$ cat config.mk
export PLATFORM = asap7
export DESIGN_NAME = block_1_indirect_access_ctrl_flat
export DESIGN_NICKNAME = d
export VERILOG_FILES = /design/src/rtl/block_1_indirect_access_ctrl_if.sv /design/src/rtl/block_1_indirect_access_ctrl.sv /design/src/flat_wrapper.sv
export SDC_FILE = /design/constraint.sdc
export NUM_CORES = 1
export LEC_CHECK = 0
export ABC_AREA = 1
export BUFFER_PORTS_ARGS = -buffer_cell BUFx4_ASAP7_75t_R
export CAP_MARGIN = 20
export CORE_MARGIN = 1.2
export CORE_UTILIZATION = 38
export CORNER = TC
export DETAILED_ROUTE_END_ITERATION = 10
export GPL_TIMING_DRIVEN = 0
export PLACE_DENSITY = 0.62
export REMOVE_ABC_BUFFERS = 1
export SYNTH_ARGS = -nofsm -noshare
export SYNTH_HDL_FRONTEND = slang
export SYNTH_SLANG_ARGS = --single-unit
$ cat constraint.sdc
# times in ps, capacitances in fF
create_clock -name i_clk -period 455 [get_ports i_clk]
set_input_delay 45.5 -clock i_clk [delete_from_list [all_inputs] [get_ports i_clk]]
set_output_delay 45.5 -clock i_clk [all_outputs]
set_load 0.5 [all_outputs]
$ cat src/rtl/block_1_indirect_access_ctrl_if.sv
// Request/response and APB signal bundle for block_1_indirect_access_ctrl.
// slave = controller view; master = requester plus APB-slave view.
interface block_1_indirect_access_ctrl_if #(
    parameter int unsigned ADDRESS_WIDTH = 7
);
    logic                     i_req_valid;
    logic                     o_req_ready;
    logic                     i_req_write;
    logic [7:0]               i_req_index0;
    logic [7:0]               i_req_index1;
    logic [31:0]              i_req_wdata;
    logic                     o_rsp_valid;
    logic                     i_rsp_ready;
    logic [31:0]              o_rsp_rdata;
    logic [1:0]               o_rsp_status;
    logic                     o_psel;
    logic                     o_penable;
    logic [ADDRESS_WIDTH-1:0] o_paddr;
    logic                     o_pwrite;
    logic [31:0]              o_pwdata;
    logic [3:0]               o_pstrb;
    logic                     i_pready;
    logic [31:0]              i_prdata;
    logic                     i_pslverr;

    modport slave (
        input  i_req_valid, i_req_write, i_req_index0, i_req_index1, i_req_wdata,
        input  i_rsp_ready, i_pready, i_prdata, i_pslverr,
        output o_req_ready, o_rsp_valid, o_rsp_rdata, o_rsp_status,
        output o_psel, o_penable, o_paddr, o_pwrite, o_pwdata, o_pstrb
    );

    modport master (
        output i_req_valid, i_req_write, i_req_index0, i_req_index1, i_req_wdata,
        output i_rsp_ready, i_pready, i_prdata, i_pslverr,
        input  o_req_ready, o_rsp_valid, o_rsp_rdata, o_rsp_status,
        input  o_psel, o_penable, o_paddr, o_pwrite, o_pwdata, o_pstrb
    );
endinterface

$ cat src/rtl/block_1_indirect_access_ctrl.sv
// APB master sequencing index0/index1/data indirect accesses into block_1.
// Optional index cache: define BLOCK1_INDIRECT_INDEX_CACHE_EN.
module block_1_indirect_access_ctrl #(
    parameter int unsigned              ADDRESS_WIDTH = 7,
    parameter logic [ADDRESS_WIDTH-1:0] BASE_ADDRESS  = '0,
    parameter logic [ADDRESS_WIDTH-1:0] INDEX0_OFFSET = ADDRESS_WIDTH'(7'h00),
    parameter logic [ADDRESS_WIDTH-1:0] INDEX1_OFFSET = ADDRESS_WIDTH'(7'h04),
    parameter logic [ADDRESS_WIDTH-1:0] DATA_OFFSET   = ADDRESS_WIDTH'(7'h10),
    parameter int unsigned              TIMEOUT       = 16
) (
    input  logic                          i_clk,
    input  logic                          i_rst,
    block_1_indirect_access_ctrl_if.slave bus
);

    localparam int unsigned CNT_W = $clog2(TIMEOUT);
    localparam logic [CNT_W-1:0] CNT_LAST = CNT_W'(TIMEOUT - 1);

    localparam logic [ADDRESS_WIDTH-1:0] IX0_ADDR = ADDRESS_WIDTH'(BASE_ADDRESS + INDEX0_OFFSET);
    localparam logic [ADDRESS_WIDTH-1:0] IX1_ADDR = ADDRESS_WIDTH'(BASE_ADDRESS + INDEX1_OFFSET);
    localparam logic [ADDRESS_WIDTH-1:0] DAT_ADDR = ADDRESS_WIDTH'(BASE_ADDRESS + DATA_OFFSET);

    localparam logic [2:0] S_IDLE       = 3'd0;
    localparam logic [2:0] S_IX0_SETUP  = 3'd1;
    localparam logic [2:0] S_IX0_ACCESS = 3'd2;
    localparam logic [2:0] S_IX1_SETUP  = 3'd3;
    localparam logic [2:0] S_IX1_ACCESS = 3'd4;
    localparam logic [2:0] S_DAT_SETUP  = 3'd5;
    localparam logic [2:0] S_DAT_ACCESS = 3'd6;
    localparam logic [2:0] S_RESP       = 3'd7;

    localparam logic [1:0] ST_OK      = 2'b00;
    localparam logic [1:0] ST_SLVERR  = 2'b01;
    localparam logic [1:0] ST_TIMEOUT = 2'b10;

    logic [2:0]               state_q, state_d;
    logic [CNT_W-1:0]         cnt_q, cnt_d;
    logic                     req_write_q, req_write_d;
    logic [7:0]               index0_q, index0_d;
    logic [7:0]               index1_q, index1_d;
    logic [31:0]              wdata_q, wdata_d;
    logic                     req_ready_q, req_ready_d;
    logic                     rsp_valid_q, rsp_valid_d;
    logic [31:0]              rsp_rdata_q, rsp_rdata_d;
    logic [1:0]               rsp_status_q, rsp_status_d;
    logic                     psel_q, psel_d;
    logic                     penable_q, penable_d;
    logic [ADDRESS_WIDTH-1:0] paddr_q, paddr_d;
    logic                     pwrite_q, pwrite_d;
    logic [31:0]              pwdata_q, pwdata_d;
    logic [3:0]               pstrb_q, pstrb_d;

    logic in_access;
    logic done_ok;
    logic abort;
    logic hit0;
    logic hit1;
    logic skip1;

`ifdef BLOCK1_INDIRECT_INDEX_CACHE_EN
    logic       c0_valid_q, c0_valid_d;
    logic       c1_valid_q, c1_valid_d;
    logic [7:0] c0_q, c0_d;
    logic [7:0] c1_q, c1_d;
    logic       skip1_q, skip1_d;

    assign hit0  = c0_valid_q && (c0_q == bus.i_req_index0);
    assign hit1  = c1_valid_q && (c1_q == bus.i_req_index1);
    assign skip1 = skip1_q;
`else
    assign hit0  = 1'b0;
    assign hit1  = 1'b0;
    assign skip1 = 1'b0;
`endif

    // Access-phase outcome: clean completion, or error/timeout aborting the sequence.
    assign in_access = (state_q == S_IX0_ACCESS) || (state_q == S_IX1_ACCESS) ||
                       (state_q == S_DAT_ACCESS);
    assign done_ok   = in_access && bus.i_pready && !bus.i_pslverr;
    assign abort     = in_access && ((bus.i_pready && bus.i_pslverr) ||
                                     (!bus.i_pready && (cnt_q == CNT_LAST)));

    always_comb begin
        state_d      = state_q;
        cnt_d        = cnt_q;
        req_write_d  = req_write_q;
        index0_d     = index0_q;
        index1_d     = index1_q;
        wdata_d      = wdata_q;
        rsp_rdata_d  = rsp_rdata_q;
        rsp_status_d = rsp_status_q;
`ifdef BLOCK1_INDIRECT_INDEX_CACHE_EN
        c0_valid_d   = c0_valid_q;
        c1_valid_d   = c1_valid_q;
        c0_d         = c0_q;
        c1_d         = c1_q;
        skip1_d      = skip1_q;
`endif

        if (abort) begin
            state_d      = S_RESP;
            rsp_rdata_d  = '0;
            rsp_status_d = bus.i_pready ? ST_SLVERR : ST_TIMEOUT;
`ifdef BLOCK1_INDIRECT_INDEX_CACHE_EN
            c0_valid_d   = 1'b0;
            c1_valid_d   = 1'b0;
`endif
        end else begin
            case (state_q)
                S_IDLE: begin
                    if (bus.i_req_valid && req_ready_q) begin
                        req_write_d = bus.i_req_write;
                        index0_d    = bus.i_req_index0;
                        index1_d    = bus.i_req_index1;
                        wdata_d     = bus.i_req_wdata;
`ifdef BLOCK1_INDIRECT_INDEX_CACHE_EN
                        skip1_d     = hit1;
`endif
                        if (!hit0)      state_d = S_IX0_SETUP;
                        else if (!hit1) state_d = S_IX1_SETUP;
                        else            state_d = S_DAT_SETUP;
                    end
                end
                S_IX0_SETUP: begin
                    state_d = S_IX0_ACCESS;
                    cnt_d   = '0;
                end
                S_IX0_ACCESS: begin
                    if (done_ok) begin
                        state_d = skip1 ? S_DAT_SETUP : S_IX1_SETUP;
`ifdef BLOCK1_INDIRECT_INDEX_CACHE_EN
                        c0_valid_d = 1'b1;
                        c0_d       = index0_q;
`endif
                    end else begin
                        cnt_d = cnt_q + 1'b1;
                    end
                end
                S_IX1_SETUP: begin
                    state_d = S_IX1_ACCESS;
                    cnt_d   = '0;
                end
                S_IX1_ACCESS: begin
                    if (done_ok) begin
                        state_d = S_DAT_SETUP;
`ifdef BLOCK1_INDIRECT_INDEX_CACHE_EN
                        c1_valid_d = 1'b1;
                        c1_d       = index1_q;
`endif
                    end else begin
                        cnt_d = cnt_q + 1'b1;
                    end
                end
                S_DAT_SETUP: begin
                    state_d = S_DAT_ACCESS;
                    cnt_d   = '0;
                end
                S_DAT_ACCESS: begin
                    if (done_ok) begin
                        state_d      = S_RESP;
                        rsp_status_d = ST_OK;
                        rsp_rdata_d  = req_write_q ? 32'h0 : bus.i_prdata;
                    end else begin
                        cnt_d = cnt_q + 1'b1;
                    end
                end
                S_RESP: begin
                    if (bus.i_rsp_ready) state_d = S_IDLE;
                end
                default: state_d = S_IDLE;
            endcase
        end

        // Registered outputs decoded from the next state so APB fields are stable per transfer.
        req_ready_d = (state_d == S_IDLE);
        rsp_valid_d = (state_d == S_RESP);
        penable_d   = (state_d == S_IX0_ACCESS) || (state_d == S_IX1_ACCESS) ||
                      (state_d == S_DAT_ACCESS);
        psel_d      = 1'b0;
        paddr_d     = '0;
        pwrite_d    = 1'b0;
        pwdata_d    = '0;
        pstrb_d     = '0;
        case (state_d)
            S_IX0_SETUP, S_IX0_ACCESS: begin
                psel_d   = 1'b1;
                paddr_d  = IX0_ADDR;
                pwrite_d = 1'b1;
                pwdata_d = {24'h0, index0_d};
                pstrb_d  = 4'b0001;
            end
            S_IX1_SETUP, S_IX1_ACCESS: begin
                psel_d   = 1'b1;
                paddr_d  = IX1_ADDR;
                pwrite_d = 1'b1;
                pwdata_d = {24'h0, index1_d};
                pstrb_d  = 4'b0001;
            end
            S_DAT_SETUP, S_DAT_ACCESS: begin
                psel_d   = 1'b1;
                paddr_d  = DAT_ADDR;
                pwrite_d = req_write_d;
                pwdata_d = req_write_d ? wdata_d : 32'h0;
                pstrb_d  = req_write_d ? 4'hF : 4'h0;
            end
            default: begin
                psel_d = 1'b0;
            end
        endcase
    end

    always_ff @(posedge i_clk or posedge i_rst) begin
        if (i_rst) begin
            state_q      <= S_IDLE;
            cnt_q        <= '0;
            req_write_q  <= 1'b0;
            index0_q     <= '0;
            index1_q     <= '0;
            wdata_q      <= '0;
            req_ready_q  <= 1'b0;
            rsp_valid_q  <= 1'b0;
            rsp_rdata_q  <= '0;
            rsp_status_q <= '0;
            psel_q       <= 1'b0;
            penable_q    <= 1'b0;
            paddr_q      <= '0;
            pwrite_q     <= 1'b0;
            pwdata_q     <= '0;
            pstrb_q      <= '0;
`ifdef BLOCK1_INDIRECT_INDEX_CACHE_EN
            c0_valid_q   <= 1'b0;
            c1_valid_q   <= 1'b0;
            c0_q         <= '0;
            c1_q         <= '0;
            skip1_q      <= 1'b0;
`endif
        end else begin
            state_q      <= state_d;
            cnt_q        <= cnt_d;
            req_write_q  <= req_write_d;
            index0_q     <= index0_d;
            index1_q     <= index1_d;
            wdata_q      <= wdata_d;
            req_ready_q  <= req_ready_d;
            rsp_valid_q  <= rsp_valid_d;
            rsp_rdata_q  <= rsp_rdata_d;
            rsp_status_q <= rsp_status_d;
            psel_q       <= psel_d;
            penable_q    <= penable_d;
            paddr_q      <= paddr_d;
            pwrite_q     <= pwrite_d;
            pwdata_q     <= pwdata_d;
            pstrb_q      <= pstrb_d;
`ifdef BLOCK1_INDIRECT_INDEX_CACHE_EN
            c0_valid_q   <= c0_valid_d;
            c1_valid_q   <= c1_valid_d;
            c0_q         <= c0_d;
            c1_q         <= c1_d;
            skip1_q      <= skip1_d;
`endif
        end
    end

    assign bus.o_req_ready  = req_ready_q;
    assign bus.o_rsp_valid  = rsp_valid_q;
    assign bus.o_rsp_rdata  = rsp_rdata_q;
    assign bus.o_rsp_status = rsp_status_q;
    assign bus.o_psel       = psel_q;
    assign bus.o_penable    = penable_q;
    assign bus.o_paddr      = paddr_q;
    assign bus.o_pwrite     = pwrite_q;
    assign bus.o_pwdata     = pwdata_q;
    assign bus.o_pstrb      = pstrb_q;

endmodule

$ cat src/flat_wrapper.sv
// flat-port wrapper written by rule: the top's interface ports become plain ports
module block_1_indirect_access_ctrl_flat 
#(
    parameter int unsigned              ADDRESS_WIDTH = 7,
    parameter logic [ADDRESS_WIDTH-1:0] BASE_ADDRESS  = '0,
    parameter logic [ADDRESS_WIDTH-1:0] INDEX0_OFFSET = ADDRESS_WIDTH'(7'h00),
    parameter logic [ADDRESS_WIDTH-1:0] INDEX1_OFFSET = ADDRESS_WIDTH'(7'h04),
    parameter logic [ADDRESS_WIDTH-1:0] DATA_OFFSET   = ADDRESS_WIDTH'(7'h10),
    parameter int unsigned              TIMEOUT       = 16
)
  (i_clk, i_rst, bus_i_req_valid, bus_i_req_write, bus_i_req_index0, bus_i_req_index1, bus_i_req_wdata, bus_i_rsp_ready, bus_i_pready, bus_i_prdata, bus_i_pslverr, bus_o_req_ready, bus_o_rsp_valid, bus_o_rsp_rdata, bus_o_rsp_status, bus_o_psel, bus_o_penable, bus_o_paddr, bus_o_pwrite, bus_o_pwdata, bus_o_pstrb);
  block_1_indirect_access_ctrl_if #(.ADDRESS_WIDTH(ADDRESS_WIDTH)) bus_i ();
  input  logic i_clk;
  input  logic i_rst;
  input wire logic [$bits(bus_i.i_req_valid)-1:0] bus_i_req_valid;
  input wire logic [$bits(bus_i.i_req_write)-1:0] bus_i_req_write;
  input wire logic [$bits(bus_i.i_req_index0)-1:0] bus_i_req_index0;
  input wire logic [$bits(bus_i.i_req_index1)-1:0] bus_i_req_index1;
  input wire logic [$bits(bus_i.i_req_wdata)-1:0] bus_i_req_wdata;
  input wire logic [$bits(bus_i.i_rsp_ready)-1:0] bus_i_rsp_ready;
  input wire logic [$bits(bus_i.i_pready)-1:0] bus_i_pready;
  input wire logic [$bits(bus_i.i_prdata)-1:0] bus_i_prdata;
  input wire logic [$bits(bus_i.i_pslverr)-1:0] bus_i_pslverr;
  output wire logic [$bits(bus_i.o_req_ready)-1:0] bus_o_req_ready;
  output wire logic [$bits(bus_i.o_rsp_valid)-1:0] bus_o_rsp_valid;
  output wire logic [$bits(bus_i.o_rsp_rdata)-1:0] bus_o_rsp_rdata;
  output wire logic [$bits(bus_i.o_rsp_status)-1:0] bus_o_rsp_status;
  output wire logic [$bits(bus_i.o_psel)-1:0] bus_o_psel;
  output wire logic [$bits(bus_i.o_penable)-1:0] bus_o_penable;
  output wire logic [$bits(bus_i.o_paddr)-1:0] bus_o_paddr;
  output wire logic [$bits(bus_i.o_pwrite)-1:0] bus_o_pwrite;
  output wire logic [$bits(bus_i.o_pwdata)-1:0] bus_o_pwdata;
  output wire logic [$bits(bus_i.o_pstrb)-1:0] bus_o_pstrb;
  assign bus_i.i_req_valid = bus_i_req_valid;
  assign bus_i.i_req_write = bus_i_req_write;
  assign bus_i.i_req_index0 = bus_i_req_index0;
  assign bus_i.i_req_index1 = bus_i_req_index1;
  assign bus_i.i_req_wdata = bus_i_req_wdata;
  assign bus_i.i_rsp_ready = bus_i_rsp_ready;
  assign bus_i.i_pready = bus_i_pready;
  assign bus_i.i_prdata = bus_i_prdata;
  assign bus_i.i_pslverr = bus_i_pslverr;
  assign bus_o_req_ready = bus_i.o_req_ready;
  assign bus_o_rsp_valid = bus_i.o_rsp_valid;
  assign bus_o_rsp_rdata = bus_i.o_rsp_rdata;
  assign bus_o_rsp_status = bus_i.o_rsp_status;
  assign bus_o_psel = bus_i.o_psel;
  assign bus_o_penable = bus_i.o_penable;
  assign bus_o_paddr = bus_i.o_paddr;
  assign bus_o_pwrite = bus_i.o_pwrite;
  assign bus_o_pwdata = bus_i.o_pwdata;
  assign bus_o_pstrb = bus_i.o_pstrb;
  block_1_indirect_access_ctrl #(.ADDRESS_WIDTH(ADDRESS_WIDTH), .BASE_ADDRESS(BASE_ADDRESS), .INDEX0_OFFSET(INDEX0_OFFSET), .INDEX1_OFFSET(INDEX1_OFFSET), .DATA_OFFSET(DATA_OFFSET), .TIMEOUT(TIMEOUT)) u_core (.i_clk(i_clk), .i_rst(i_rst), .bus(bus_i));
endmodule
=== After elaboration in Yosys (flattened, before gate mapping) ===
Index checks and enable logic that the tools add are counted.
W data, S select, Z words.

* Register bits after elaboration: 136
* Input bits: 87
* Output and inout bits: 82

* Add/sub/neg operators: 1
* Equality and inequality tests: 16
* Muxes and demuxes: 36
* Bitwise gates (word level): 1
* Reduce and logical (&&, ||, !) cells: 27

{| class="wikitable"
|+ Operator list
! operator !! count
|-
| $mux W32 || 8
|-
| $pmux W32 S3 || 1
|-
| $mux W8 || 6
|-
| $eq A3 B3 Y1 const B || 8
|-
| $pmux W3 S8 || 1
|-
| $mux W3 || 6
|-
| $pmux W4 S2 || 2
|-
| $eq A3 B2 Y1 const B || 4
|-
| $pmux W5 S2 || 1
|-
| $mux W2 || 4
|-
| $mux W4 || 2
|-
| $eq A3 B1 Y1 const B || 2
|-
| $logic_and A1 B1 Y1 || 6
|-
| $logic_not A3 Y1 || 2
|-
| $reduce_bool A2 Y1 || 3
|-
| $reduce_or A2 Y1 || 3
|-
| $reduce_or A3 Y1 || 2
|-
| $reduce_or A6 Y1 || 1
|-
| $logic_or A1 B1 Y1 || 5
|-
| $add A4 B1 Y4 const B || 1
|-
| $eq A4 B4 Y1 const B || 1
|-
| $mux W1 || 4
|-
| $reduce_or A4 Y1 || 1
|-
| $reduce_and A3 Y1 || 1
|-
| other kinds (5) || 6
|}

=== Longest topological paths before layout ===
Gate-level depths: netlist of the first run.

* Word-level depth: 11
* Depth in mapped cells: 10
* Gate-level depth less buffers: 10

=== Worst setup path before layout of the first run ===
OpenSTA, ideal clock, no wires.

* Path kind: reg-to-reg
* Start point: register u_core.state_q[1]
* End point: register u_core.pwdata_q[13] (netlist: u_core.bus.o_pwdata[13])
* Setup time: 19.0 ps
* Arrival time: 288.1 ps
* Data required time: 436.0 ps
* Setup slack: 147.9 ps
* Stages on the path, launching flop included: 10
* Buffers on the path: 2
* Clock period less this slack: 307.1 ps
* Cells stage by stage: DFFASRHQNx1 BUFx6f INVx2 OAI21x1 NOR2x1 NAND2x2 OAI21x1 NOR2x2 BUFx12f AND3x4

* Cells in the longest elaborated chain, start to end: 11
* Elaborated cells between the ends (all ways): 35
* Classes of those cells: eq/ne (13); mux (13); reduce/logical (9)

{| class="wikitable"
|+ RTL lines
! element !! RTL line !! RTL
|-
| from (decl) || block_1_indirect_access_ctrl.sv:36 || <nowiki>logic [2:0] state_q, state_d;</nowiki>
|-
| from (signal assigned) || block_1_indirect_access_ctrl.sv:238 || <nowiki>state_q <= state_d;</nowiki>
|-
| $eq A3 B2 Y1 / $eq A3 B3 Y1 (equally long branches) || block_1_indirect_access_ctrl.sv:77, block_1_indirect_access_ctrl.sv:109 ||
|-
| $logic_or A1 B1 Y1 (2 in a row) || block_1_indirect_access_ctrl.sv:77 || <nowiki>assign in_access = (state_q == S_IX0_ACCESS) || (state_q == S_IX1_ACCESS) ||</nowiki>
|-
| $logic_and A1 B1 Y1 (2 in a row) || block_1_indirect_access_ctrl.sv:79 || <nowiki>assign done_ok = in_access && bus.i_pready && !bus.i_pslverr;</nowiki>
|-
| $mux W3, on equally long branches || block_1_indirect_access_ctrl.sv:159, block_1_indirect_access_ctrl.sv:129, block_1_indirect_access_ctrl.sv:144 ||
|-
| $pmux W3 S8 || block_1_indirect_access_ctrl.sv:109 || <nowiki>case (state_q)</nowiki>
|-
| $mux W3 || block_1_indirect_access_ctrl.sv:100 || <nowiki>if (abort) begin</nowiki>
|-
| $eq A3 B3 Y1 (tied with other cells) || block_1_indirect_access_ctrl.sv:184 || <nowiki>case (state_d)</nowiki>
|-
| $reduce_or A2 Y1 || - ||
|-
| $pmux W32 S3 * || block_1_indirect_access_ctrl.sv:184 ||
|-
| net u_core.pwdata_d[13] || block_1_indirect_access_ctrl.sv:50 || <nowiki>logic [31:0] pwdata_q, pwdata_d;</nowiki>
|-
| to (signal assigned) || block_1_indirect_access_ctrl.sv:252 || <nowiki>pwdata_q <= pwdata_d;</nowiki>
|-
| to (decl) || block_1_indirect_access_ctrl.sv:50 ||
|}

The timed path passes the listed nets; every way through them passes the cells marked *.
A chain may end at the register's enable or synchronous reset.

=== Worst setup path after layout of the first run ===
* Start point: register u_core.state_q[1]
* End point: register u_core.rsp_rdata_q[14] (netlist: u_core.bus.o_rsp_rdata[14])

* Cells in the longest elaborated chain, start to end: 7
* Elaborated cells between the ends (all ways): 12
* Classes of those cells: eq/ne (3); mux (1); reduce/logical (8)

{| class="wikitable"
|+ RTL lines
! element !! RTL line !! RTL
|-
| $eq A3 B2 Y1 / $eq A3 B3 Y1 (equally long branches) || block_1_indirect_access_ctrl.sv:77 ||
|-
| $logic_or A1 B1 Y1 (2 in a row) || block_1_indirect_access_ctrl.sv:77 ||
|-
| $logic_and A1 B1 Y1 (2 in a row) || block_1_indirect_access_ctrl.sv:79 ||
|-
| $reduce_bool A2 Y1 (no source line) || - ||
|-
| $reduce_and A2 Y1 (no source line) || - ||
|-
| to (signal assigned) || block_1_indirect_access_ctrl.sv:246 || <nowiki>rsp_rdata_q <= rsp_rdata_d;</nowiki>
|-
| to (decl) || block_1_indirect_access_ctrl.sv:44 || <nowiki>logic [31:0] rsp_rdata_q, rsp_rdata_d;</nowiki>
|}

Parallel ways exist; a longest one is shown, timed or not.

==> results summary, run 1 <==
The flow ran to the end, and the final reports show no timing, DRC or antenna violations. STA classifies the critical path endpoint as a flip-flop. The setup skew after layout is between 4 and 5 ps. The number of placement rows came out at 54. The die is 17.31 um tall. The via count came out at 5931. The number of hold violations in the final report came out at 0.

The die span in x is 17.31 um. The clock transition time at the flip-flop clock pins of the worst setup and hold paths came out at 15 ps. The fraction of layout cells with a size suffix above 1 came out at 36.68%. The sequential share of the synthesized area is 58.33%.

For hold timing, the worst endpoint is u_core.index0_q[3]$_DFF_PP0_. The portion of total power attributed to combinational logic came out at about 43%. The number of nets in the final layout is 971.

The clock tree from TritonCTS is built. The share of the core filled with cells in the final layout came out at 54.97%. The worst register-to-register path ends at u_core.bus.o_rsp_rdata[14]$_DFFE_PP0P_.

The part of the total power dissipated in the clock network came out at 21.4%. The count of routing violations after the opening detailed-route iteration is 85. Ranked by total cell area, the synthesized netlist is headed by DFFASRHQNx1 (58%), NOR2x1 (6.1%), AO21x1 (5.6%), INVx1 (5.4%), AND3x4 (4.6%).

The startpoint identified for the worst register-to-register timing path is u_core.state_q[1]$_DFF_PP0_. The post-route DRC violation count is 0. The number of cells on the worst hold path is 4.

The final weighted congestion in routability-driven placement is 0.5312. The count of antenna diodes in the layout is 0. The slew of the pin with the lowest slew margin is approximately 220 ps. The count of TritonRoute iterations in the first routing pass is 4. Setup repair after global routing left no endpoint under its margin. In this run, placement finished with an instance count of 899.

The data arrival at the endpoint of the critical path is roughly 490 ps. Per report_power, the sequential group accounts for 35.4% of the total. The worst path uses 92.29% of the clock period.

The number of global-route vias before repair came to 5766. The HPWL after detailed placement is 1313 um. The type of the worst setup path is reg -> reg. The total of flip-flops plus latches after synthesis is 130. The die covers 299.7 um2. The final setup violation count came out at 0. The count of buffers from port buffering is 163. The startpoint type of the worst setup path is a flip-flop.

The detailed-route wire length per cell came out at 1.813 um. The area growth from synthesis to layout is 40.86%. The number of clock sinks is 130. The root buffer cell is BUFx4. The relative slew slack is ~31%. The initial utilization of the core area, before any placement, comes to between 30% and 40%.

The critical path required time came out at 529 ps. The accumulated negative setup slack came out at 0 ps. The per-instance average area after synthesis is 0.1597 um2. The count of placed standard cells in the final layout, fillers left out is 1005. The worst hold path begins at bus_i_req_index0[3].

For this design the total switching power over the nets is about 500 uW. The number of fill cells is 1059. The area share of the largest cell type after synthesis came out at 58.33%. The number of clock buffers inserted by TritonCTS is 17. The number of buffers on the longest clock path came out at 2. The max-slew violation total from the final report was 0. 169 I/O pins were placed. The largest voltage drop on the vdd net is 3707 uV.

The post-detailed-route via-to-cell ratio is 5.901. Timing would allow up to 2381 MHz. For this run, the number of Yosys warnings is 1. The leading area contributor after synthesis is DFFASRHQNx1. The total standard cell area after synthesis came out at 84.49 um2.

Wires add up to approximately 1800 um. The routed design could run at a clock period as short as approximately 420 ps. The first global-routing pass estimated 2933 um of wire. The depth of the most critical reg-to-reg path came out at 6.

The leakage power is 0.09258 uW. The depth of the CTS H-tree came out at 4. The largest net degree at the start of global routing is 52. The source-to-sink clock delay at the later pin of the worst-skew pair is 83 ps.

The highest fanout seen on the critical path is 34. Synthesis handed over a netlist of around 530 instances. In this run the power density over the cells is about 13000 nW/um2.

Summed over all layers, the global routing overflow is 0. The worst register-to-register path has a setup slack of 35 ps. The switching share of power came out at 32.86%. The remaining antenna violation count after routing came out at 0. The total of max-cap violations came out at 0. The min-delay analysis places its worst path in the category in -> reg.

The total global-route track usage is 7.555%. After floorplanning, the core was sized to cover between 200 and 250 um2. The count of distinct cell types in the synthesized netlist came out at 30. The cell internal power dissipation is 1046 uW.
## synth_stat cells
| cell | n |
|---|---|
| NOR3x1 | 1 |
| DFFASRHQNx1 | 130 |
| AND3x1 | 7 |
| AO21x1 | 54 |
| NAND2x2 | 2 |
| BUFx2 | 32 |
| TIEHIx1 | 1 |
| OAI22x1 | 1 |
| OA21x2 | 2 |
| NOR3x2 | 1 |
| OAI21x1 | 15 |
| BUFx4f | 1 |
| BUFx3 | 4 |
| NAND2x1 | 17 |
| NAND3x1 | 2 |
| AO21x2 | 1 |
| TIELOx1 | 1 |
| NOR2x1 | 59 |
| AO32x1 | 33 |
| AND4x1 | 1 |
| INVx2 | 3 |
| BUFx6f | 3 |
| AND2x2 | 15 |
| AOI21x1 | 11 |
| NOR2x2 | 5 |
| INVx3 | 1 |
| BUFx12f | 2 |
| AND3x4 | 19 |
| XOR2x2 | 1 |
| INVx1 | 104 |
## critical path: stages (launching register included)
cell	delay, ps
DFFASRHQNx1	87
INVx2	17
OAI21x1	20
INVx1	15
AND3x1	110
NOR2x2	90
AO32x1	61
## area by class of cell
class | count | area [um2] | share of cell area (%)
timing repair buffer | 245 | 24.07 | 20.23
inverter | 108 | 4.841 | 4.067
clock buffer | 21 | 4.024 | 3.381
tap | 108 | 3.149 | 2.646
multi-input combinational | 247 | 26.62 | 22.37
tie | 135 | 5.905 | 4.961
sequential | 130 | 49.28 | 41.41
clock inverter | 11 | 1.123 | 0.9433
## layer usage
| metal | GRT usage, % | wire (um) |
|---|---|---|
| M4 | 3.181 | 205 |
| M2 | 18.04 | 725 |
| M7 | 0 | 0 |
| M6 | 0 | 0 |
| M3 | 13.87 | 828 |
| M5 | 2.250 | 63 |
## flip-flops by register name, summed over array words and instances (netlist names)
signal / cells
u_core.bus.o_paddr: 2
u_core.bus.o_penable: 1
u_core.bus.o_psel: 1
u_core.bus.o_pstrb: 2
u_core.bus.o_pwdata: 32
u_core.bus.o_req_ready: 1
u_core.bus.o_rsp_rdata: 32
u_core.bus.o_rsp_status: 2
u_core.bus.o_rsp_valid: 1
u_core.cnt_q: 4
u_core.index0_q: 8
u_core.index1_q: 8
u_core.req_write_q: 1
u_core.state_q: 3
u_core.wdata_q: 32
## kinds of logic after synthesis
kind of cell / synth area share (%)
flip-flops: 58.33
other: 0.1035
XOR/XNOR: 0.1898
AO/OA/AOI/OAI: 14.27
AND/OR/NAND/NOR: 16.98
buffers and inverters: 10.13
## what timing repair did
item                                   4_1_cts  5_1_grt
resized for setup                            1        0
hold buffers                                73        1
endpoints found under the hold margin      104        4
setup buffers                                0        0
setup endpoints to repair                   32        0
## how the worst max path moves through the flow
stage | startpoint | depth (start not counted) | endpoint
global route | u_core.state_q[1]$_DFF_PP0_ | 6 | u_core.bus.o_rsp_rdata[6]$_DFFE_PP0P_
floorplan | u_core.state_q[1]$_DFF_PP0_ | 7 | u_core.bus.o_pstrb[0]$_DFF_PP0_
global placement | u_core.state_q[0]$_DFF_PP0_ | 6 | u_core.bus.o_pwdata[26]$_DFF_PP0_
detailed placement | u_core.state_q[1]$_DFF_PP0_ | 6 | u_core.bus.o_rsp_rdata[7]$_DFFE_PP0P_
CTS | u_core.state_q[1]$_DFF_PP0_ | 7 | u_core.bus.o_psel$_DFF_PP0_
finish | u_core.state_q[1]$_DFF_PP0_ | 6 | u_core.bus.o_rsp_rdata[14]$_DFFE_PP0P_
## stage by stage
| step | area [um2] | hold WS, ps | total power (uW) | setup slack [ps] |
|---|---|---|---|---|
| 2_1_floorplan | 86.55 | 51.80 | 1038 | -227.7 |
| 3_3_place_gp | 106.3 | 58.71 | 1215 | -343.1 |
| 3_5_place_dp | 108.4 | 61.39 | 1225 | -0.4551 |
| 4_1_cts | 118.9 | 0.3935 | 1571 | 38.43 |
| 5_1_grt | 119.0 | 0.9398 | 1620 | 19.84 |
| 6_report | 119.0 | 6.556 | 1559 | 35.06 |
## cells in the final DEF (no fill, tap or decap), types with 17 or more instances in the layout
cell type | netlist | routed
AND3x4 | 19 | 19
AO21x1 | 54 | 54
AO32x1 | 33 | 33
BUFx10 | 0 | 23
BUFx2 | 32 | 75
BUFx4 | 0 | 164
DFFASRHQNx1 | 130 | 130
INVx1 | 104 | 103
NAND2x1 | 17 | 17
NOR2x1 | 59 | 58
TIEHIx1 | 1 | 130
## power by group through the flow
stage / Sequential, uW / Combinational, uW / Clock (uW)
after floorplan: 553 / 485 / 0
after global placement: 560 / 655 / 0
after detailed placement: 559 / 666 / 0
after CTS: 552 / 680 / 339
after global routing: 558 / 711 / 351
final: 551 / 674 / 333
(Power assumes the default switching activity.)
==> run 2: changes to the inputs <==
--- a/config.mk
+++ b/config.mk
@@ -13,6 +13,7 @@
 export CORNER = TC
 export DETAILED_ROUTE_END_ITERATION = 10
 export GPL_TIMING_DRIVEN = 0
+export MAX_ROUTING_LAYER = M5
 export PLACE_DENSITY = 0.62
 export REMOVE_ABC_BUFFERS = 1
 export SYNTH_ARGS = -nofsm -noshare
==> constraint.sdc (replaced) <==
# times in ps, capacitances in fF
create_clock -name i_clk -period 450 [get_ports i_clk]
set_input_delay 45 -clock i_clk [delete_from_list [all_inputs] [get_ports i_clk]]
set_output_delay 45 -clock i_clk [all_outputs]
set_load 0.5 [all_outputs]
==> run 2 against run 1 <==
Net effect: clock power grew 1%; via count grew 0.44%; critical path type unchanged; final area is the same; power increased by 1.0%; combinational power rose by 0.9%.
==> results summary, run 2 (synthesized netlist as in run 1, its figures left out) <==
The flow ran to the end, and the final reports show no timing, DRC or antenna violations. The leakage power is 0.09258 uW (unchanged). The clock transition time at the flip-flop clock pins of the worst setup and hold paths came out at 15 ps (about the same). The full die area came to 299.7 um2 (unchanged).

The count of TritonRoute iterations in the first routing pass is 4 (unchanged). The die span in x is 17.31 um (unchanged). The share of the core filled with cells in the final layout was 54.97% (unchanged). The number of buffers and inverters on the critical path is 2 (unchanged).

The initial core utilization came to 39.02% (unchanged). The layout-stage area growth over the synthesis result came out at 40.86% (unchanged). The number of buffers on the longest clock path is 2 (unchanged).

The count of antenna diodes in the layout is 0 (unchanged). Signal routing reaches up to M5. The critical path required time is 524 ps (-5 ps). The critical path's top delay family is simple AND/OR/NAND/NOR gates.

The library cell used most frequently in the layout, excluding fill and tap cells, is BUFx4. The core footprint came to 216.5 um2 (unchanged). The relative slew slack came to 32.42% (+1.7 points). The biggest cell delay along the critical path came out at 110 ps (about the same). The count of buffers from port buffering came out at 163 (unchanged).

The ratio of total power to cell area is 13230 nW/um2 (+1.0%). The element type at the critical path end is a flip-flop. The final weighted congestion in routability-driven placement is 0.5591 (+5.3%).

Setup repair after global routing left no endpoint under its margin. The depth of the CTS H-tree is 4 (unchanged). The total length of routed M4 wires came to 197 um (-3.9%).

The clock tree from TritonCTS is built. In the layout the commonest cells are BUFx4 (164), DFFASRHQNx1 (130), TIEHIx1 (130). The max-slew violation total from the final report came out at 0 (unchanged). The largest individual stage delay along the critical path comes from the cell AND3x1. The height of the die came out at 17.31 um (unchanged).

The fmax was 2389 MHz (+0.34%). The final setup violation count is 0 (unchanged). The data arrival at the endpoint of the critical path is 492 ps (-2 ps). The first-pass GRT wire length was 2938 um (+0.17%). The largest net degree at the start of global routing is 52 (unchanged).

The count of routing violations after the opening detailed-route iteration is 72 (-15%). The largest voltage drop on the vdd net is 3747 uV (+1.1%). The ratio of final minimum period to clock period is 93.00% (+0.71 points). The startpoint type of the worst setup path is a flip-flop. The number of hold violations in the final report is 0 (unchanged). The tightest min-delay check is of the in -> reg type. The M3 wirelength from detailed routing is 816 um (-1.4%). The final critical path time including I/O delays and setup came to 418.5 ps (-1.425 ps). The type of the worst setup path is reg -> reg.

The M2 routed wirelength after detailed routing is 738 um (+1.8%). The via count came out at 5957 (+0.44%). The detailed-route wire length per cell came out at 1.804 um (-0.49%). The total of max-cap violations is 0 (unchanged). The overflow left after global routing came out at 0 (unchanged). The total I/O pin count is 169 (unchanged). The internal reg-to-reg setup slack is 31 ps (-4 ps). The root buffer cell is BUFx4. The final hold slack is 6.053 ps (-0.5029 ps).

The accumulated negative setup slack was 0 ps (unchanged). The setup skew after layout came out at 4.431 ps (-0.06048 ps). The highest fanout seen on the critical path is 34 (unchanged). The total global-route track usage is 9.832% (+2.3 points). The number of placement rows came to 54 (unchanged). The number of clock buffers inserted by TritonCTS came out at 17 (unchanged). The sum of net half-perimeters after detailed placement was 1313 um (unchanged). The post-route DRC violation count is 0 (unchanged).

The number of clock sinks is 130 (unchanged). The fraction of layout cells with a size suffix above 1 is 36.68% (unchanged). The post-detailed-route via-to-cell ratio is 5.927 (+0.44%). Traced cell by cell, the critical path runs through INVx2 > OAI21x1 > INVx1 > AND3x1 > NOR2x2 > AO32x1. The number of nets in the final layout is 971 (unchanged).

The slew of the pin with the lowest slew margin came to 216.2 ps (-5.474 ps). The total detailed-routing wirelength came to 1813 um (-0.49%). The remaining antenna violation count after routing was 0 (unchanged).

The source-to-sink clock delay at the later pin of the worst-skew pair came out at 83 ps (about the same). The number of global-route vias before repair is 5751 (-0.26%).
[run 2: cell counts in the layout (fill, tap and decap cells not counted)]
No cell type changed its count.
[run 2: worst paths after layout]
check	startpoint	depth (start not counted)	to
worst min-delay path	bus_i_req_index0[3]	4	u_core.index0_q[3]$_DFF_PP0_
worst max register to register	u_core.state_q[1]$_DFF_PP0_	6	u_core.bus.o_rsp_rdata[0]$_DFFE_PP0P_
min in group asynchronous	i_rst	4	u_core.bus.o_rsp_rdata[7]$_DFFE_PP0P_
max in group asynchronous	i_rst	5	u_core.wdata_q[7]$_DFF_PP0_
worst min register to register	u_core.cnt_q[1]$_DFFE_PP0P_	1	u_core.cnt_q[1]$_DFFE_PP0P_
worst max-delay path	u_core.state_q[1]$_DFF_PP0_	6	u_core.bus.o_rsp_rdata[0]$_DFFE_PP0P_
[run 2: report_power, final]
group	internal, uW	switching (uW)
clock network	194	144
logic	366	314
registers	498	59.2
total	1060	517
[run 2: per-layer routing]
| metal | global-route usage (%) | up-vias |
|---|---|---|
| M6 | - | 0 |
| M3 | 13.76 | 386 |
| M2 | 18.41 | 3266 |
| M1 | - | 2236 |
| M7 | - | - |
| M4 | 3.026 | 69 |
| M5 | 2.170 | 0 |
[run 2: worst register-to-register path: stages, from the launching register on]
cell and delay, ps:
DFFASRHQNx1 87, INVx2 17, OAI21x1 20, INVx1 16, AND3x1 110, NOR2x2 90
AO32x1 69
[run 2: area by class of cell]
| cell class | instances | area, um2 |
|---|---|---|
| Clock inverter | 11 | 1.123 |
| Tie cell | 135 | 5.905 |
| Sequential cell | 130 | 49.28 |
| Fill cell | 1057 | 97.50 |
| Timing Repair Buffer | 245 | 24.07 |
| Clock buffer | 21 | 4.024 |
| Multi-Input combinational cell | 247 | 26.62 |
| Tap cell | 108 | 3.149 |
| Inverter | 108 | 4.841 |
[run 2: what timing repair did]
action	4_1_cts	5_1_grt
setup endpoints to repair	32	0
setup buffers	0	0
hold buffers	74	0
endpoints found under the hold margin	104	0
gates resized for setup	1	0
[run 2: stage by stage]
stage                     setup slack (ps)  total power [uW]  area (um2)  instances
final                                31.48              1575       119.0       1005
after global routing                 15.32              1638       119.0       1005
after CTS                            33.30              1589       119.0       1005
after detailed placement            -5.533              1238       108.4        899
after global placement              -348.3              1228       106.3        891
after floorplan                     -232.7              1050       86.55        620
==> run 3: changes to the inputs <==
--- a/config.mk
+++ b/config.mk
@@ -8,9 +8,11 @@
 export ABC_AREA = 1
 export BUFFER_PORTS_ARGS = -buffer_cell BUFx4_ASAP7_75t_R
 export CAP_MARGIN = 20
+export CORE_ASPECT_RATIO = 0.7
 export CORE_MARGIN = 1.2
 export CORE_UTILIZATION = 38
 export CORNER = TC
+export CTS_CLUSTER_DIAMETER = 25
 export DETAILED_ROUTE_END_ITERATION = 10
 export GPL_TIMING_DRIVEN = 0
 export MAX_ROUTING_LAYER = M5
==> run 3 against run 2 <==
Net effect: clock skew rose by 0.38 ps; clock power rose by 4%; flip-flop and latch count did not move; cell count fell by 1.8%; register-to-register slack got worse by 3 ps; critical path depth did not move; largest power group unchanged; first-iteration DRC count rose by 43%; clock-buffer cell count fell by 1; worst setup slack got worse by 3.2 ps; non-clock buffer count did not move; worst hold slack got worse by 2.0 ps.
==> results summary, run 3 (synthesized netlist as in run 1, its figures left out) <==
The largest net degree at the start of global routing is 58 (+12%). The first-pass GRT wire length is 2861 um (-2.6%). The setup skew after layout came to 4.809 ps (+0.3775 ps).

The final setup violation count came out at 0 (unchanged). The internal reg-to-reg setup slack came out at 28 ps (-3 ps). The die span in x came out at 20.22 um (+17%). The post-CTS repair timing setup buffer count is 0 (unchanged). The post-detailed-route via-to-cell ratio is 5.902 (-0.43%). The core footprint was 215.9 um2 (-0.30%). The relative slew slack is 26.69% (-5.7 points).

The switching share of power came out at 33.31% (+0.50 points). The total global-route track usage was 9.559% (-0.27 points). The ratio of total power to cell area is 13320 nW/um2 (+0.64%). The run finished with clean final reports.

STA classifies the critical path endpoint as a flip-flop. The share of the core filled with cells in the final layout came out at 55.25% (+0.28 points). Clock tree synthesis selected as its root buffer the cell BUFx4. By startpoint and endpoint, the worst setup path is classified as reg -> reg. The multi-input logic area is 26.83 um2 (+0.77%). The ratio of final minimum period to clock period came to 93.71% (+0.70 points).

The count of buffers from port buffering is 163 (unchanged). The overflow left after global routing is 0 (unchanged). The number of buffers on the longest clock path came out at 2 (unchanged). The placed instance count is 881 (-2.0%).

The count of antenna diodes in the layout is 0 (unchanged). The portion of total power attributed to combinational logic was 43.0% (-0.2 points). The number of clock sinks came out at 130 (unchanged).

The initial core utilization is 39.14% (+0.12 points). The total of max-cap violations is 0 (unchanged). The number of fill cells came out at 1056 (-0.095%). The part of the total power dissipated in the clock network is 22.0% (+0.6 points). The depth of the most critical reg-to-reg path came to 6 (unchanged). The source-to-sink clock delay at the later pin of the worst-skew pair came out at 82 ps (about the same). The via count is 5825 (-2.2%). The library cells used most frequently in the layout, excluding fill and tap cells, are BUFx4 (164), DFFASRHQNx1 (130), TIEHIx1 (130).

The height of the die came out at 14.88 um (-14%). The fraction of layout cells with a size suffix above 1 was 36.79% (+0.11 points). The critical path required time was 525 ps (about the same). The total detailed-routing wirelength came out at 1783 um (-1.7%). The cell internal power dissipation came to 1059 uW (+0.11%). The highest fanout seen on the critical path came out at 34 (unchanged).

The post-route DRC violation count came out at 0 (unchanged). The routing usage on M4 is 2.516% (-0.51 points). The count of routing violations after the opening detailed-route iteration is 103 (+43%).

The final critical path time including I/O delays and setup came out at 421.7 ps (+3.157 ps). Leaving out fill and tap cells, the most frequent cell in the layout is BUFx4. The worst hold path terminates at u_core.bus.o_rsp_rdata[15]$_DFFE_PP0P_. M2 is the most crowded layer. The clock tree from TritonCTS is built. The count of TritonRoute iterations in the first routing pass came out at 3 (-1).

The total I/O pin count came out at 169 (unchanged). Setup repair after global routing left no endpoint under its margin. The startpoint of the tightest hold check path is bus_i_prdata[15]. The leakage power came out at 0.09305 uW (+0.51%). The depth of the CTS H-tree is 4 (unchanged). The number of cells on the worst hold path came out at 3 (-1).

The net load switching power is 529.1 uW (+2.4%). The number of placement rows came out at 45 (-17%). The data arrival at the endpoint of the critical path is 497 ps (+4 ps). In this run the critical register-to-register path is captured at u_core.bus.o_rsp_rdata[29]$_DFFE_PP0P_. The largest voltage drop on the vdd net is 3785 uV (+1.0%). The count of placed standard cells in the final layout, fillers left out came to 987 (-1.8%). The number of global-route vias before repair was 5698 (-0.92%).

The final hold slack is 4.016 ps (-2.037 ps). In this run the worst hold path is classified as in -> reg. The detailed-route wire length per cell is 1.806 um (+0.14%). The register area is 49.28 um2 (unchanged). The M3 track utilization from global routing is 13.40% (-0.35 points). The total design power is 1588 uW (+0.85%).

The startpoint type of the worst setup path is a flip-flop. The layout-stage area growth over the synthesis result came out at 41.16%. The number of hold violations in the final report is 0 (unchanged).

The clock transition time at the flip-flop clock pins of the worst setup and hold paths came to 15 ps (about the same). The remaining antenna violation count after routing is 0 (unchanged). The sequential share of power came out at 35.1% (-0.3 points). The number of clock buffers inserted by TritonCTS is 17 (unchanged). The full die area is 300.8 um2 (+0.38%). In this run the critical register-to-register path is launched from u_core.state_q[1]$_DFF_PP0_. The number of nets in the final layout came to 972 (+0.10%). The final weighted congestion in routability-driven placement is 0.6107 (+9.2%). The max-slew violation total from the final report is 0 (unchanged). The fmax was 2372 MHz (-0.75%).

The sum of net half-perimeters after detailed placement was 1288 um (-1.9%). The slew of the pin with the lowest slew margin came out at 234.6 ps (+18.36 ps). The global-route track usage on M2 is 17.38% (-1.0 points).
run 3: cell types whose count changed in the layout (fill, tap and decap cells not counted):
cell,change
BUFx10,+1
NOR2x1,-1
INVx3,-6
INVx5,+4
BUFx8,-1
NOR2x2,+2
BUFx2,-1
CKINVDCx5p33,+2
run 3: what timing repair did:
item	CTS	global route
cloned	1	0
pin swaps	1	0
hold buffers	74	0
resized for setup	1	2
hold endpoints to repair	94	0
endpoints found under the setup margin	47	12
run 3: layout make-up:
type | instances | share of cell area (%)
Clock buffer | 20 | 3.337
Tie cell | 135 | 4.951
Inverter | 108 | 4.059
Timing Repair Buffer | 245 | 20.18
Multi-Input combinational cell | 248 | 22.49
Clock inverter | 11 | 1.455
Sequential cell | 130 | 41.32
Tap cell | 90 | 2.200
run 3: layer usage:
metal	routed length, um	part of all wire [%]
M3	799	45
M6	0	0
M2	725	41
M4	164	9.2
M7	0	0
M5	93	5.2
run 3: worst max path at each step:
stage                                      from                                endpoint  cells after the start
finish              u_core.state_q[1]$_DFF_PP0_  u_core.bus.o_rsp_rdata[29]$_DFFE_PP0P_                      6
global placement    u_core.state_q[0]$_DFF_PP0_       u_core.bus.o_pwdata[29]$_DFF_PP0_                      6
CTS                 u_core.state_q[2]$_DFF_PP0_       u_core.bus.o_pwdata[25]$_DFF_PP0_                      7
global route        u_core.state_q[1]$_DFF_PP0_  u_core.bus.o_rsp_rdata[29]$_DFFE_PP0P_                      6
detailed placement  u_core.state_q[1]$_DFF_PP0_  u_core.bus.o_rsp_rdata[23]$_DFFE_PP0P_                      6
floorplan           u_core.state_q[1]$_DFF_PP0_         u_core.bus.o_pstrb[0]$_DFF_PP0_                      7
run 3: worst max-delay path, stage by stage (launching register included):
cell and delay (ps):
DFFASRHQNx1 88, INVx2 17, OAI21x1 21, INVx1 16, AND3x1 110, NOR2x2 92, AO32x1 60
run 3: through the flow:
step	cell area, um2	TNS [ps]	setup slack, ps
floorplan	86.55	-12567	-232.7
global placement	105.8	-28126	-336.5
detailed placement	107.9	-356.2	-12.31
CTS	119.1	0	2.705
global route	119.3	0	8.491
finish	119.3	0	28.33
run 3: power by group through the flow:
stage | registers, uW | logic, uW | clock network, uW
final | 557 | 682 | 349
after global routing | 563 | 720 | 365
after detailed placement | 565 | 672 | 0
after global placement | 566 | 662 | 0
after CTS | 558 | 688 | 354
after floorplan | 560 | 490 | 0
